**src/rtl/fp16_pkg.sv**
```systemverilog
// Shared types and constants for the FP16 subtract datapath: operand view,
// pipeline stage registers and the significand decode helper.
package fp16_pkg;

    localparam int EXP_W = 5;
    localparam int MAN_W = 10;
    localparam int SIG_W = MAN_W + 1;

    localparam logic [EXP_W-1:0] EXP_MAX = 5'd31;
    localparam logic [15:0]      QNAN    = 16'h7E00;
    localparam logic [15:0]      POS_INF = 16'h7C00;

    typedef struct packed {
        logic             sign;
        logic [EXP_W-1:0] exp;
        logic [MAN_W-1:0] man;
    } fp16_t;

    typedef struct packed {
        logic             sign;
        logic [EXP_W-1:0] exp;
        logic [SIG_W-1:0] sig_a;
        logic [SIG_W-1:0] sig_b;
        logic             eff_sub;
        logic             invalid;
    } s1_reg_t;

    typedef struct packed {
        logic             sign;
        logic [EXP_W-1:0] exp;
        logic [SIG_W:0]   sum;
        logic             invalid;
    } s2_reg_t;

    typedef struct packed {
        logic [15:0] diff;
        logic        overflow;
        logic        underflow;
        logic        invalid;
    } s3_reg_t;

    // Zero exponent means the operand is zero, so denormal mantissas are dropped.
    function automatic logic [SIG_W-1:0] significand(input fp16_t f);
        return (f.exp != 5'd0) ? {1'b1, f.man} : 11'd0;
    endfunction

endpackage

```
**src/rtl/fp16_lzc.sv**
```systemverilog
// 12-bit leading-zero counter used by the normalize stage; all-zero input gives 12.
module fp16_lzc (
    input  logic [11:0] value_i,
    output logic [3:0]  count_o
);

    // Highest set bit wins because the scan runs upward and later hits overwrite.
    always_comb begin
        count_o = 4'd12;
        for (int i = 0; i < 12; i++) begin
            count_o = value_i[i] ? 4'(11 - i) : count_o;
        end
    end

endmodule

```
**src/rtl/fp16_subtractor_pipe.sv**
```systemverilog
// Three-stage FP16 subtractor (align, magnitude add/sub, normalize/pack) with
// valid/ready on both sides; the whole pipe advances as one on a free output slot.
module fp16_subtractor_pipe
    import fp16_pkg::*;
#(
    parameter int EXP_W = 5,
    parameter int MAN_W = 10
) (
    input  logic                   clock_80,
    input  logic                   reset_80,
    input  logic [EXP_W+MAN_W:0]   input_1_80,
    input  logic [EXP_W+MAN_W:0]   input_2_80,
    input  logic                   in_valid_80,
    output logic                   in_ready_80,
    output logic [EXP_W+MAN_W:0]   diff_80,
    output logic                   out_valid_80,
    input  logic                   out_ready_80,
    output logic                   overflow_80,
    output logic                   underflow_80,
    output logic                   invalid_80
);

    logic          advance_s;
    fp16_t         op1_s;
    fp16_t         op2_s;
    fp16_t         big_s;
    fp16_t         small_s;
    logic [4:0]    exp_diff_s;
    logic [10:0]   sig_small_s;
    logic [3:0]    lzc_s;
    logic [9:0]    norm_man_s;
    logic signed [6:0] exp_norm_s;

    s1_reg_t s1_d, s1_q;
    s2_reg_t s2_d, s2_q;
    s3_reg_t s3_d, s3_q;
    logic    v1_q, v2_q, out_valid_q;

    assign advance_s   = ~out_valid_q | out_ready_80;
    assign in_ready_80 = advance_s;

    // S1: invert the subtrahend sign, order by magnitude, align the smaller significand.
    always_comb begin
        op1_s = input_1_80;
        op2_s = {~input_2_80[15], input_2_80[14:0]};
        if ({op1_s.exp, op1_s.man} >= {op2_s.exp, op2_s.man}) begin
            big_s   = op1_s;
            small_s = op2_s;
        end else begin
            big_s   = op2_s;
            small_s = op1_s;
        end
        exp_diff_s    = big_s.exp - small_s.exp;
        sig_small_s   = significand(small_s);
        s1_d.sign     = big_s.sign;
        s1_d.exp      = big_s.exp;
        s1_d.sig_a    = significand(big_s);
        s1_d.sig_b    = (exp_diff_s >= 5'd11) ? 11'd0 : (sig_small_s >> exp_diff_s);
        s1_d.eff_sub  = big_s.sign ^ small_s.sign;
        s1_d.invalid  = (op1_s.exp == EXP_MAX) || (op2_s.exp == EXP_MAX);
    end

    // S2: magnitude sum or difference; the swap keeps the difference non-negative.
    always_comb begin
        s2_d.sign    = s1_q.sign;
        s2_d.exp     = s1_q.exp;
        s2_d.invalid = s1_q.invalid;
        if (s1_q.eff_sub) begin
            s2_d.sum = {1'b0, s1_q.sig_a} - {1'b0, s1_q.sig_b};
        end else begin
            s2_d.sum = {1'b0, s1_q.sig_a} + {1'b0, s1_q.sig_b};
        end
    end

    fp16_lzc u_lzc (
        .value_i (s2_q.sum),
        .count_o (lzc_s)
    );

    // S3: normalize with a widened signed exponent so over/underflow cannot wrap.
    always_comb begin
        s3_d = '0;
        if (s2_q.sum[11]) begin
            norm_man_s = 10'(s2_q.sum >> 1);
            exp_norm_s = $signed({2'b00, s2_q.exp}) + 7'sd1;
        end else begin
            norm_man_s = 10'(s2_q.sum << (lzc_s - 4'd1));
            exp_norm_s = $signed({2'b00, s2_q.exp}) - $signed({3'b000, lzc_s}) + 7'sd1;
        end
        if (s2_q.invalid) begin
            s3_d.diff    = QNAN;
            s3_d.invalid = 1'b1;
        end else if (s2_q.sum == 12'd0) begin
            s3_d.diff = 16'h0000;
        end else if (exp_norm_s >= 7'sd31) begin
            s3_d.diff     = {s2_q.sign, POS_INF[14:0]};
            s3_d.overflow = 1'b1;
        end else if (exp_norm_s <= 7'sd0) begin
            s3_d.diff      = 16'h0000;
            s3_d.underflow = 1'b1;
        end else begin
            s3_d.diff = {s2_q.sign, exp_norm_s[4:0], norm_man_s};
        end
    end

    // Stage registers: reset drops everything in flight; a stall freezes all stages.
    always_ff @(posedge clock_80) begin
        if (reset_80) begin
            v1_q        <= 1'b0;
            v2_q        <= 1'b0;
            out_valid_q <= 1'b0;
            s1_q        <= '0;
            s2_q        <= '0;
            s3_q        <= '0;
        end else if (advance_s) begin
            v1_q        <= in_valid_80;
            v2_q        <= v1_q;
            out_valid_q <= v2_q;
            s1_q        <= s1_d;
            s2_q        <= s2_d;
            s3_q        <= s3_d;
        end else begin
            v1_q        <= v1_q;
            v2_q        <= v2_q;
            out_valid_q <= out_valid_q;
            s1_q        <= s1_q;
            s2_q        <= s2_q;
            s3_q        <= s3_q;
        end
    end

    assign out_valid_80 = out_valid_q;
    assign diff_80      = s3_q.diff;
    assign overflow_80  = s3_q.overflow;
    assign underflow_80 = s3_q.underflow;
    assign invalid_80   = s3_q.invalid;

endmodule

```
**config.mk**
```make
export PLATFORM = ihp-sg13g2
export DESIGN_NAME = fp16_subtractor_pipe
export DESIGN_NICKNAME = d
export VERILOG_FILES = /design/src/rtl/fp16_pkg.sv /design/src/rtl/fp16_lzc.sv /design/src/rtl/fp16_subtractor_pipe.sv
export SDC_FILE = /design/constraint.sdc
export NUM_CORES = 1
export LEC_CHECK = 0
export BUFFER_PORTS_ARGS = -buffer_cell sg13g2_buf_4
export CELL_PAD_IN_SITES_DETAIL_PLACEMENT = 0
export CELL_PAD_IN_SITES_GLOBAL_PLACEMENT = 1
export CORE_UTILIZATION = 43
export DETAILED_ROUTE_END_ITERATION = 12
export GPL_ROUTABILITY_DRIVEN = 0
export PLACE_DENSITY = 0.82
export SYNTH_ARGS = -nofsm -noshare
export SYNTH_HDL_FRONTEND = slang
export SYNTH_SLANG_ARGS = --single-unit
export TNS_END_PERCENT = 1
```
**constraint.sdc**
```tcl
create_clock -name clock_80 -period 1.85 [get_ports clock_80]
set_clock_uncertainty 0.05 [all_clocks]
set_input_delay 0.2775 -clock clock_80 [delete_from_list [all_inputs] [get_ports clock_80]]
set_output_delay 0.2775 -clock clock_80 [all_outputs]
set_load 0.03 [all_outputs]
```
==> metrics.txt, run 1 <==
# TYPE chip_impl_metric gauge
chip_impl_metric{name="drt_first_iter_violations",unit=""} 320
chip_impl_metric{name="synthDominantCellAreaShare",unit="%"} 31.0
chip_impl_metric{name="io_buffers",unit=""} 56
chip_impl_metric{name="insertedDiodeCount",unit=""} 0
chip_impl_metric{name="drt_first_pass_iters",unit=""} 4
chip_impl_metric{name="die_width",unit="um"} 196
chip_impl_metric{name="cts-buffers-inserted",unit=""} 17
chip_impl_metric{name="netlist_instances",unit=""} 848
chip_impl_metric{name="die_y",unit="um"} 196
chip_impl_info{name="cts_tree",value="built"} 1
chip_impl_info{name="ys_top_cells_by_area",value="sg13g2_dfrbpq_1 31%, sg13g2_nand2_1 7.6%, sg13g2_o21ai_1 6.3%"} 1
chip_impl_metric{name="wire_length_of_the_first_global_routing_pass",unit="mm"} 38.0
chip_impl_metric{name="floorplan.io_pins",unit=""} 57
chip_impl_metric{name="worstPathArrival",unit="ns"} 2.12
chip_impl_metric{name="finalSetupViolCount",unit=""} 15
chip_impl_metric{name="dpl.hpwl",unit="mm"} 19.3
chip_impl_metric{name="tritoncts_num_sinks",unit=""} 71
chip_impl_metric{name="internal_power",unit="W"} 0.00566
chip_impl_metric{name="post_synth.cell_area_avg",unit="um^2"} 13.2
chip_impl_metric{name="tightestPinTransition",unit="ns"} 0.400
chip_impl_metric{name="grt_usage",unit="%"} 8.13
chip_impl_metric{name="die_area",unit="um^2"} 38600
chip_impl_metric{name="taps",unit=""} 0
chip_impl_info{name="leading_cell_types_in_the_layout_fill_and_taps_excluded",value="210 x sg13g2_buf_1, 117 x sg13g2_nand2_1, 85 x sg13g2_nor2_1"} 1
chip_impl_metric{name="period_share",unit="%"} 108
chip_impl_metric{name="power_frac_comb",unit="%"} 46.7
chip_impl_metric{name="final.fill_count",unit=""} 1520
chip_impl_info{name="largest_area_contributor_in_the_netlist",value="sg13g2_dfrbpq_1"} 1
chip_impl_info{name="ys.flop_type",value="sg13g2_dfrbpq_1"} 1
chip_impl_metric{name="std_cell_rows",unit=""} 42
chip_impl_metric{name="drc",unit=""} 0
chip_impl_metric{name="cts_max_path_buffers",unit=""} 2
chip_impl_metric{name="total_leakage_power",unit="nW"} 749
chip_impl_metric{name="worst_setup_hold_path_clk_slew",unit="ns"} 0.03
chip_impl_metric{name="vias",unit=""} 6537
chip_impl_info{name="violations_in_the_final_reports",value="max-fanout violations, negative setup slack"} 1
chip_impl_metric{name="fmax",unit="GHz"} 0.501
chip_impl_metric{name="net-switching-power",unit="W"} 0.00270
chip_impl_metric{name="post_route_cells_drive_above_1_share",unit="%"} 10.8
chip_impl_metric{name="route.detailed.wl_per_inst",unit="um"} 19.8
chip_impl_metric{name="globalRoute.totalOverflow",unit=""} 0
chip_impl_metric{name="ys_warn_count",unit=""} 1
chip_impl_metric{name="antenna_found_initial",unit=""} 0
chip_impl_metric{name="setup_total_negative_slack",unit="ns"} -1.55
chip_impl_metric{name="clock_power_share",unit="%"} 22.8
chip_impl_info{name="setup.worst_path.end_class",value="flip-flop"} 1
chip_impl_info{name="worst-setup-path-type",value="reg2reg"} 1
chip_impl_metric{name="cap_viol_max_count",unit=""} 0
chip_impl_info{name="leading_cell_type_in_the_layout_fill_and_taps_excluded",value="sg13g2_buf_1"} 1
chip_impl_metric{name="place_worst_setup_slack",unit="ns"} -0.220
chip_impl_metric{name="power_density",unit="nW/um^2"} 571
chip_impl_metric{name="critical_path.max_fanout",unit=""} 4
chip_impl_info{name="outcome",value="finished with violations"} 1
chip_impl_metric{name="first_global_vias",unit=""} 6422
chip_impl_metric{name="syn_area",unit="um^2"} 11200
chip_impl_info{name="cts.root.buffer_cell",value="sg13g2_buf_8"} 1
chip_impl_metric{name="drtAntennaViolNets",unit=""} 0
chip_impl_metric{name="flip_flop_and_latch_count_after_synthesis",unit=""} 71
chip_impl_metric{name="ctsHoldBuffers",unit=""} 0
chip_impl_metric{name="initial_core_util",unit="%"} 43.9
chip_impl_metric{name="slew_headroom",unit="%"} 84.0
chip_impl_metric{name="layout_setup_ws",unit="ns"} -0.145
chip_impl_metric{name="hold_viol_final",unit=""} 0
chip_impl_info{name="startpoint_type",value="flip-flop"} 1
chip_impl_metric{name="totalWireLength",unit="mm"} 23.2
chip_impl_metric{name="area_growth",unit="%"} 30.6
chip_impl_metric{name="synth_cell_type_count",unit=""} 36
chip_impl_metric{name="coreArea",unit="um^2"} 25500
chip_impl_metric{name="synth_sequential_area_ratio",unit="%"} 31.0
chip_impl_metric{name="clkLatencyLatePin",unit="ns"} 0.30
chip_impl_metric{name="cp_data_required_time",unit="ns"} 1.97
chip_impl_info{name="setup_repair_after_global_routing_missed_its_margin",value="true"} 1
chip_impl_metric{name="number_of_max_fanout_violations_in_the_final_report",unit=""} 1
chip_impl_metric{name="htree_levels",unit=""} 4
chip_impl_metric{name="sw_frac_of_total",unit="%"} 32.3
chip_impl_info{name="min_path_type",value="in2reg"} 1
chip_impl_metric{name="grt_max_degree",unit=""} 17
chip_impl_metric{name="final_nets",unit=""} 1195
chip_impl_metric{name="viasPerCell",unit=""} 5.58
chip_impl_metric{name="period_minus_slack",unit="ns"} 1.99
chip_impl_metric{name="seq_power_share",unit="%"} 30.5
chip_impl_metric{name="final_slew_viol_count",unit=""} 0
chip_impl_metric{name="worst_ir_drop_on_vdd",unit="V"} 0.0244
chip_impl_metric{name="cts_post_setup_buffers_inserted",unit=""} 0
cell families (layout without fill, tap and decap cells):
logic type             after synthesis  after routing  synth area share [%]
flip-flops                          71             71                  31.0
buffers and inverters              116            370                  8.24
AO/OA/AOI/OAI                      209            209                  18.7
multiplexers                        44             44                  8.90
XOR/XNOR                            37             37                  4.79
AND/OR/NAND/NOR                    370            370                  28.3
other                                1             71                0.0647
flip-flops by register name, indices dropped and copies added, names as in the netlist:
register and count:
underflow_80 1, out_valid_80 1, invalid_80 1, s1_q 30, overflow_80 1, diff_80 16, v2_q 1, s2_q 19
v1_q 1
cell type report:
| cell class | count | area (um^2) | share of cell area, % |
|---|---|---|---|
| clock buffers | 23 | 793 | 5.41 |
| clock inverters | 9 | 49.0 | 0.335 |
| inverters | 44 | 240 | 1.64 |
| multi-input cells | 660 | 6860 | 46.9 |
| flip-flops and latches | 71 | 3480 | 23.8 |
| tie cells | 71 | 515 | 3.52 |
| repair buffers | 294 | 2700 | 18.4 |
synth_stat cells, types with 2 or more instances:
cell type,count
sg13g2_nand2_1,117
sg13g2_nor2_1,85
sg13g2_o21ai_1,78
sg13g2_dfrbpq_1,71
sg13g2_a21oi_1,68
sg13g2_buf_1,46
sg13g2_inv_1,44
sg13g2_mux2_1,34
sg13g2_a22oi_1,33
sg13g2_xnor2_1,33
sg13g2_nand2b_1,27
sg13g2_and2_1,22
sg13g2_nor2b_1,22
sg13g2_nor3_1,21
sg13g2_a221oi_1,18
sg13g2_nand3_1,15
sg13g2_buf_2,14
sg13g2_nand4_1,13
sg13g2_or2_1,13
sg13g2_a21o_1,10
sg13g2_mux4_1,10
sg13g2_buf_4,9
sg13g2_or3_1,8
sg13g2_nor4_1,6
sg13g2_and3_1,5
sg13g2_nand3b_1,5
sg13g2_or4_1,4
sg13g2_xor2_1,4
sg13g2_and4_1,3
sg13g2_nor4_2,3
sg13g2_buf_8,2
critical path, cell delays in order (launching register included):
cell             delay, ns
sg13g2_dfrbpq_1       0.18
sg13g2_nor4_2         0.15
sg13g2_buf_2          0.12
sg13g2_o21ai_1        0.12
sg13g2_xnor2_1        0.15
sg13g2_or2_1          0.13
sg13g2_mux2_1         0.13
sg13g2_o21ai_1        0.17
sg13g2_nand3_1        0.10
sg13g2_a221oi_1       0.19
sg13g2_buf_1          0.12
sg13g2_o21ai_1        0.09
sg13g2_nand3b_1       0.12
sg13g2_a21oi_1        0.07
power groups by stage:
| stage | Clock, W | Sequential, W | Combinational (W) |
|---|---|---|---|
| after global routing | 0.00200 | 0.00257 | 0.00434 |
| after global placement | 0 | 0.00256 | 0.00381 |
| after CTS | 0.00194 | 0.00255 | 0.00388 |
| final | 0.00190 | 0.00255 | 0.00391 |
| after floorplan | 0 | 0.00262 | 0.00262 |
| after detailed placement | 0 | 0.00257 | 0.00385 |
through the flow:
step                hold WS (ns)  cell area (um^2)  utilization (%)  cells  power [W]
detailed placement         0.229             13700             53.8   1140    0.00642
finish                    0.0805             14600             57.4   1172    0.00836
global route              0.0468             14600             57.4   1172    0.00891
floorplan                  0.220             11700                -    918    0.00524
global placement           0.224             13700             53.8   1140    0.00637
CTS                       0.0496             14600             57.2   1172    0.00837
per-layer routing:
layer | up-vias | share of wire (%) | routed length (um) | track usage (%)
Metal2 | 2847 | 56 | 13100 | 22.0
Metal4 | 0 | 3.9 | 895 | 0.0919
Metal1 | 3555 | - | - | -
Metal3 | 135 | 40 | 9230 | 11.6
Metal5 | - | 0 | 0 | 0
worst paths after layout:
check,start,end,slack (ns),cells past startpoint
worst max-delay path,s2_q[4]$_SDFFE_PP0P_,overflow_80$_SDFFE_PP0P_,-0.14,13
worst min-delay path,reset_80,s2_q[13]$_SDFFE_PP0P_,0.08,2
worst max register to register,s2_q[4]$_SDFFE_PP0P_,overflow_80$_SDFFE_PP0P_,-0.14,13
worst min register to register,diff_80[8]$_SDFFE_PP0P_,diff_80[8]$_SDFFE_PP0P_,0.23,2
repair_timing:
item | 4_1_cts | 5_1_grt
pin swaps | 13 | 10
endpoints found under the setup margin | 18 | 36
resized for setup | 7 | 8
Note: power is estimated with default switching activity, not from simulation.
==> inputs of run 2 (changes only) <==
- CORE_ASPECT_RATIO: not set -> 1.5
==> metrics.txt, run 2 (synthesized netlist as in run 1, its figures left out) <==
# TYPE chip_impl_metric gauge
chip_impl_info{name="cts.root.buffer_cell",value="sg13g2_buf_8"} 1
chip_impl_info{name="r2r_end",value="diff_80[4]$_SDFFE_PP0P_"} 1
chip_impl_metric{name="dpl-instance-area",unit="um^2"} 13800
chip_impl_info{name="outcome",value="finished with violations"} 1
chip_impl_metric{name="drt_first_pass_iters",unit=""} 5
chip_impl_info{name="critical_path.slowest_cell",value="sg13g2_or4_1"} 1
chip_impl_metric{name="grt_util_metal3",unit="%"} 10.7
chip_impl_metric{name="coreArea",unit="um^2"} 25400
chip_impl_metric{name="power_density",unit="nW/um^2"} 575
chip_impl_metric{name="largest_register_ffs",unit=""} 30
chip_impl_metric{name="worstPathArrival",unit="ns"} 2.15
chip_impl_metric{name="cap_viol_max_count",unit=""} 0
chip_impl_info{name="violations_in_the_final_reports",value="max-fanout violations, negative setup slack"} 1
chip_impl_metric{name="clock_power_share",unit="%"} 21.9
chip_impl_metric{name="floorplan.io_pins",unit=""} 57
chip_impl_metric{name="cts-buffers-inserted",unit=""} 17
chip_impl_metric{name="critical_path.max_fanout",unit=""} 8
chip_impl_info{name="grt.busiest_layer",value="Metal2"} 1
chip_impl_metric{name="std_cell_rows",unit=""} 51
chip_impl_info{name="largest_delay_contributor_family_on_the_critical_path",value="simple AND/OR/NAND/NOR gates"} 1
chip_impl_metric{name="worstRegToRegCells",unit=""} 14
chip_impl_info{name="setup.worst_path.end_class",value="flip-flop"} 1
chip_impl_metric{name="dpl.cell_count",unit=""} 1150
chip_impl_metric{name="post_route_cells_drive_above_1_share",unit="%"} 10.7
chip_impl_metric{name="insertedDiodeCount",unit=""} 0
chip_impl_info{name="reg2reg_from",value="s2_q[8]$_SDFFE_PP0P_"} 1
chip_impl_metric{name="number_of_max_fanout_violations_in_the_final_report",unit=""} 1
chip_impl_info{name="setup_repair_after_global_routing_missed_its_margin",value="true"} 1
chip_impl_metric{name="clkLatencyLatePin",unit="ns"} 0.29
chip_impl_metric{name="timing.reg2reg.setup_slack",unit="ns"} -0.18
chip_impl_metric{name="grt_max_degree",unit=""} 17
chip_impl_metric{name="metal4_usage",unit="%"} 0.223
chip_impl_metric{name="total_leakage_power",unit="nW"} 733
chip_impl_metric{name="die_area",unit="um^2"} 38800
chip_impl_metric{name="final_area",unit="um^2"} 14700
chip_impl_metric{name="final_nets",unit=""} 1214
chip_impl_metric{name="grt_usage",unit="%"} 8.78
chip_impl_metric{name="cp.buffers_inverters",unit=""} 3
chip_impl_metric{name="final-instance-count-excl-fill",unit=""} 1185
chip_impl_metric{name="route.detailed.wl_per_inst",unit="um"} 21.0
chip_impl_metric{name="period_share",unit="%"} 110
chip_impl_metric{name="die_y",unit="um"} 233
chip_impl_metric{name="internal_power",unit="W"} 0.00570
chip_impl_metric{name="drtAntennaViolNets",unit=""} 0
chip_impl_metric{name="drc",unit=""} 0
chip_impl_info{name="worst-setup-path-type",value="reg2reg"} 1
chip_impl_metric{name="io_buffers",unit=""} 56
chip_impl_metric{name="taps",unit=""} 0
chip_impl_info{name="critical_path_cell_list",value="or4_1, o21ai_1, and2_1, buf_1, nor2_1, a21oi_1, nand3_1, and2_1, a221oi_1, buf_1, a21oi_2, nand2_2, buf_8, o21ai_1"} 1
chip_impl_metric{name="fmax",unit="GHz"} 0.492
chip_impl_metric{name="period_minus_slack",unit="ns"} 2.03
chip_impl_metric{name="sw_frac_of_total",unit="%"} 32.8
chip_impl_metric{name="dpl.hpwl",unit="mm"} 20.8
chip_impl_metric{name="power_frac_comb",unit="%"} 48.1
chip_impl_metric{name="antenna_found_initial",unit=""} 0
chip_impl_metric{name="initial_core_util",unit="%"} 44.2
chip_impl_metric{name="first_global_vias",unit=""} 6398
chip_impl_metric{name="totalWireLength",unit="mm"} 24.9
chip_impl_metric{name="htree_levels",unit=""} 4
chip_impl_metric{name="cp_data_required_time",unit="ns"} 1.97
chip_impl_metric{name="final.fill_count",unit=""} 1488
chip_impl_metric{name="drt_first_iter_violations",unit=""} 434
chip_impl_metric{name="ctsHoldBuffers",unit=""} 0
chip_impl_info{name="leading_cell_type_in_the_layout_fill_and_taps_excluded",value="sg13g2_buf_1"} 1
chip_impl_metric{name="layout_setup_ws",unit="ns"} -0.182
chip_impl_metric{name="vias",unit=""} 6742
chip_impl_info{name="min_path_type",value="in2reg"} 1
chip_impl_metric{name="critical_path.max_stage_delay",unit="ns"} 0.24
chip_impl_metric{name="seq_power_share",unit="%"} 30.1
chip_impl_metric{name="final_slew_viol_count",unit=""} 0
chip_impl_metric{name="tightestPinTransition",unit="ns"} 0.326
chip_impl_metric{name="hold_viol_final",unit=""} 0
chip_impl_metric{name="multiInputGateArea",unit="um^2"} 6890
chip_impl_metric{name="viasPerCell",unit=""} 5.69
chip_impl_metric{name="wire_length_of_the_first_global_routing_pass",unit="mm"} 39.5
chip_impl_metric{name="globalRoute.totalOverflow",unit=""} 0
chip_impl_metric{name="gr-usage-metal2",unit="%"} 26.1
chip_impl_metric{name="cts_max_path_buffers",unit=""} 2
chip_impl_metric{name="worst_ir_drop_on_vdd",unit="V"} 0.0168
chip_impl_info{name="registers.top_by_ff_count",value="s1_q"} 1
chip_impl_metric{name="tritoncts_num_sinks",unit=""} 71
chip_impl_metric{name="worst_setup_hold_path_clk_slew",unit="ns"} 0.03
chip_impl_metric{name="finalSetupViolCount",unit=""} 18
chip_impl_info{name="min-delay-start",value="in_valid_80"} 1
chip_impl_metric{name="area_growth",unit="%"} 31.5
chip_impl_info{name="leading_cell_types_in_the_layout_fill_and_taps_excluded",value="229 x sg13g2_buf_1, 114 x sg13g2_nand2_1, 85 x sg13g2_nor2_1"} 1
chip_impl_info{name="hold-path-endpoint",value="v1_q$_SDFFE_PP0P_"} 1
chip_impl_metric{name="net-switching-power",unit="W"} 0.00278
chip_impl_metric{name="die_width",unit="um"} 167
chip_impl_metric{name="sequential_cell_area",unit="um^2"} 3480
chip_impl_info{name="startpoint_type",value="flip-flop"} 1
chip_impl_metric{name="whs_path_depth",unit=""} 3
chip_impl_metric{name="slew_headroom",unit="%"} 87.0
chip_impl_info{name="cts_tree",value="built"} 1
==> run 2: how the worst max path moves through the flow <==
stage	from	endpoint	slack (ns)	cells after the start
6_report	s2_q[8]$_SDFFE_PP0P_	diff_80[4]$_SDFFE_PP0P_	-0.18	14
5_1_grt	s2_q[8]$_SDFFE_PP0P_	diff_80[3]$_SDFFE_PP0P_	-0.33	13
4_1_cts	s2_q[5]$_SDFFE_PP0P_	diff_80[12]$_SDFFE_PP0P_	-0.19	12
3_5_place_dp	input_2_80[6]	s1_q[19]$_SDFFE_PP0P_	-0.31	13
3_3_place_gp	input_2_80[7]	s1_q[21]$_SDFFE_PP0P_	-0.27	13
2_1_floorplan	s2_q[8]$_SDFFE_PP0P_	diff_80[4]$_SDFFE_PP0P_	-0.12	15
==> run 2: power by group through the flow <==
stage | clock network (W) | logic, W | registers [W]
final | 0.00185 | 0.00408 | 0.00255
after global routing | 0.00196 | 0.00452 | 0.00257
after CTS | 0.00189 | 0.00401 | 0.00255
after detailed placement | 0 | 0.00395 | 0.00257
after global placement | 0 | 0.00389 | 0.00256
after floorplan | 0 | 0.00262 | 0.00262
==> run 2: layer usage <==
metal	wire length (um)	part of all wire, %
Metal2	14600	59
Metal3	8700	35
Metal4	1570	6.3
Metal5	0	0
==> run 2: what timing repair did <==
action / in CTS / in global routing
setup endpoints to repair: 21 / 47
pin swaps: 20 / 15
cloned: 0 / 0
resized for setup: 8 / 15
setup buffers: 5 / 4
==> run 2: through the flow <==
stage / setup TNS [ns] / util, % / hold WS, ns / power [W] / setup WS [ns]
after floorplan: -3.12 / - / 0.220 / 0.00524 / -0.122
after global placement: -8.19 / 54.4 / 0.224 / 0.00645 / -0.275
after detailed placement: -9.31 / 54.4 / 0.229 / 0.00652 / -0.309
after CTS: -2.32 / 57.8 / 0.0787 / 0.00845 / -0.188
after global routing: -6.03 / 58.2 / 0.0810 / 0.00904 / -0.331
final: -2.61 / 58.2 / 0.104 / 0.00848 / -0.182
==> run 2: final cells by class <==
| type | count | area share [%] |
|---|---|---|
| clock buffers | 17 | 5.08 |
| tie cells | 71 | 3.49 |
| repair buffers | 313 | 19.1 |
| multi-input cells | 660 | 46.7 |
| clock inverters | 9 | 0.332 |
| inverters | 44 | 1.62 |
| flip-flops and latches | 71 | 23.6 |
==> run 2: tightest hold or removal path, cell delays in order <==
cell,delay (ns)
sg13g2_buf_4,0.06
sg13g2_nand2_1,0.03
sg13g2_a21oi_1,0.05
==> inputs of run 3 (changes only) <==
- CORE_UTILIZATION: 43 -> 35
- PLACE_DENSITY: 0.82 -> 0.69
==> metrics.txt, run 3 (synthesized netlist as in run 1, its figures left out) <==
# TYPE chip_impl_metric gauge
chip_impl_info{name="largest_delay_contributor_family_on_the_critical_path",value="compound AO/OA/AOI/OAI gates"} 1
chip_impl_metric{name="die_width",unit="um"} 181
chip_impl_metric{name="layout_setup_ws",unit="ns"} -0.240
chip_impl_info{name="violations_in_the_final_reports",value="max-fanout violations, negative setup slack"} 1
chip_impl_metric{name="slew_headroom",unit="%"} 88.2
chip_impl_info{name="startpoint",value="s2_q[5]$_SDFFE_PP0P_"} 1
chip_impl_metric{name="grt_max_degree",unit=""} 17
chip_impl_metric{name="post-layout-total-power",unit="W"} 0.00860
chip_impl_metric{name="tightestPinTransition",unit="ns"} 0.296
chip_impl_metric{name="period_share",unit="%"} 113
chip_impl_info{name="critical_path_cell_list",value="or4_1, o21ai_1, xnor2_1, or2_1, mux2_1, o21ai_1, nand3_1, a221oi_1, buf_1, a21o_2, o21ai_1, a21oi_1"} 1
chip_impl_info{name="setup_repair_after_global_routing_missed_its_margin",value="true"} 1
chip_impl_metric{name="htree_levels",unit=""} 4
chip_impl_metric{name="drc",unit=""} 0
chip_impl_metric{name="cp_data_required_time",unit="ns"} 1.97
chip_impl_metric{name="taps",unit=""} 0
chip_impl_info{name="min-delay-start",value="reset_80"} 1
chip_impl_metric{name="drt_first_pass_iters",unit=""} 4
chip_impl_metric{name="coreArea",unit="um^2"} 31300
chip_impl_metric{name="area_growth",unit="%"} 33.7
chip_impl_metric{name="post_route_cells_drive_above_1_share",unit="%"} 12.7
chip_impl_info{name="cts_tree",value="built"} 1
chip_impl_info{name="outcome",value="finished with violations"} 1
chip_impl_info{name="leading_cell_types_in_the_layout_fill_and_taps_excluded",value="223 x sg13g2_buf_1, 115 x sg13g2_nand2_1, 83 x sg13g2_nor2_1"} 1
chip_impl_metric{name="drtAntennaViolNets",unit=""} 0
chip_impl_metric{name="worst_ir_drop_on_vdd",unit="V"} 0.0136
chip_impl_info{name="setup.worst_path.end_class",value="flip-flop"} 1
chip_impl_info{name="startpoint_type",value="flip-flop"} 1
chip_impl_metric{name="fmax",unit="GHz"} 0.478
chip_impl_metric{name="grt_usage",unit="%"} 7.64
chip_impl_metric{name="hold-worst-slack",unit="ns"} 0.0972
chip_impl_metric{name="worstPathArrival",unit="ns"} 2.21
chip_impl_metric{name="total_leakage_power",unit="nW"} 1090
chip_impl_metric{name="io_buffers",unit=""} 56
chip_impl_metric{name="initial_core_util",unit="%"} 35.8
chip_impl_info{name="cts.root.buffer_cell",value="sg13g2_buf_8"} 1
chip_impl_metric{name="tritoncts_num_sinks",unit=""} 71
chip_impl_metric{name="insertedDiodeCount",unit=""} 0
chip_impl_metric{name="std_cell_rows",unit=""} 57
chip_impl_metric{name="viasPerCell",unit=""} 5.63
chip_impl_metric{name="cts-buffers-inserted",unit=""} 17
chip_impl_metric{name="finalSetupViolCount",unit=""} 16
chip_impl_metric{name="final_slew_viol_count",unit=""} 0
chip_impl_metric{name="worst_setup_hold_path_clk_slew",unit="ns"} 0.03
chip_impl_metric{name="antenna_found_initial",unit=""} 0
chip_impl_metric{name="cp.buffers_inverters",unit=""} 1
chip_impl_metric{name="route.detailed.wl_per_inst",unit="um"} 21.4
chip_impl_metric{name="globalRoute.totalOverflow",unit=""} 0
chip_impl_metric{name="critical_path.max_stage_delay",unit="ns"} 0.24
chip_impl_info{name="critical_path.slowest_cell",value="sg13g2_or4_1"} 1
chip_impl_metric{name="cap_viol_max_count",unit=""} 0
chip_impl_metric{name="first_global_vias",unit=""} 6517
chip_impl_metric{name="final_core_util",unit="%"} 47.9
chip_impl_metric{name="vias",unit=""} 6715
chip_impl_metric{name="critical_path.max_fanout",unit=""} 3
chip_impl_metric{name="die_area",unit="um^2"} 46000
chip_impl_metric{name="die_y",unit="um"} 254
chip_impl_info{name="min_path_type",value="in2reg"} 1
chip_impl_metric{name="cts_max_path_buffers",unit=""} 2
chip_impl_metric{name="number_of_max_fanout_violations_in_the_final_report",unit=""} 1
chip_impl_metric{name="final_nets",unit=""} 1222
chip_impl_metric{name="final.fill_count",unit=""} 1981
chip_impl_info{name="reg2reg_from",value="s2_q[5]$_SDFFE_PP0P_"} 1
chip_impl_metric{name="period_minus_slack",unit="ns"} 2.09
chip_impl_metric{name="dpl.hpwl",unit="mm"} 21.2
chip_impl_metric{name="power_density",unit="nW/um^2"} 573
chip_impl_metric{name="floorplan.io_pins",unit=""} 57
chip_impl_metric{name="clkLatencyLatePin",unit="ns"} 0.30
chip_impl_info{name="leading_cell_type_in_the_layout_fill_and_taps_excluded",value="sg13g2_buf_1"} 1
chip_impl_info{name="worst-setup-path-type",value="reg2reg"} 1
chip_impl_metric{name="totalWireLength",unit="mm"} 25.6
chip_impl_metric{name="drt_first_iter_violations",unit=""} 414
chip_impl_info{name="registers.top_by_ff_count",value="s1_q"} 1
chip_impl_metric{name="wire_length_of_the_first_global_routing_pass",unit="mm"} 41.3
chip_impl_metric{name="largest_register_ffs",unit=""} 30
chip_impl_metric{name="hold_viol_final",unit=""} 0
chip_impl_info{name="path_common_cell",value="sg13g2_o21ai_1"} 1
chip_impl_metric{name="setup_total_negative_slack",unit="ns"} -3.15
==> run 3: worst register-to-register path: stages (launching register included) <==
cell and delay [ns]:
sg13g2_dfrbpq_2 0.18, sg13g2_or4_1 0.24, sg13g2_o21ai_1 0.18, sg13g2_xnor2_1 0.15
sg13g2_or2_1 0.12, sg13g2_mux2_1 0.12, sg13g2_o21ai_1 0.17, sg13g2_nand3_1 0.11
sg13g2_a221oi_1 0.22, sg13g2_buf_1 0.13, sg13g2_a21o_2 0.13, sg13g2_o21ai_1 0.09
sg13g2_a21oi_1 0.09
==> run 3: area by class of cell <==
class	count	area [um^2]	area share (%)
clock buffers	17	749	5.00
clock inverters	9	49.0	0.327
inverters	44	240	1.60
multi-input cells	660	6940	46.3
flip-flops and latches	71	3490	23.2
tie cells	71	515	3.44
repair buffers	321	3020	20.1
==> run 3: timing repair <==
item / 4_1_cts / 5_1_grt
pin swaps: 16 / 22
resized for setup: 19 / 24
setup buffers: 4 / 4
hold endpoints to repair: 0 / 0
setup endpoints to repair: 22 / 40
hold buffers: 0 / 0
==> run 3: path summary, 6_finish.rpt <==
kind	endpoint	slack, ns	depth (start not counted)
setup / recovery	diff_80[11]$_SDFFE_PP0P_	-0.24	12
hold / removal	diff_80[12]$_SDFFE_PP0P_	0.1	2
setup reg to reg	diff_80[11]$_SDFFE_PP0P_	-0.24	12
hold reg to reg	diff_80[3]$_SDFFE_PP0P_	0.23	2
==> run 3: power by group <==
| part | switching (W) | total (W) | internal, W |
|---|---|---|---|
| registers | 0.000112 | 0.00255 | 0.00244 |
| logic | 0.00217 | 0.00417 | 0.00201 |
| clock network | 0.000563 | 0.00187 | 0.00131 |
| total | 0.00284 | 0.00860 | 0.00575 |
==> run 3: per-layer routing <==
metal	part of all wire, %	global-route usage (%)	up-vias	routed length, um
Metal1	-	-	3616	-
Metal2	62	22.5	2962	15700
Metal3	36	9.52	137	9110
Metal4	2.9	0.0679	0	740
Metal5	0	0	-	0
==> run 3: stage by stage <==
stage	area [um^2]	instances	setup slack, ns
final	15000	1193	-0.240
after global routing	15000	1193	-0.410
after CTS	14800	1189	-0.133
after detailed placement	13900	1159	-0.261
after global placement	13900	1159	-0.272
after floorplan	11700	918	-0.122
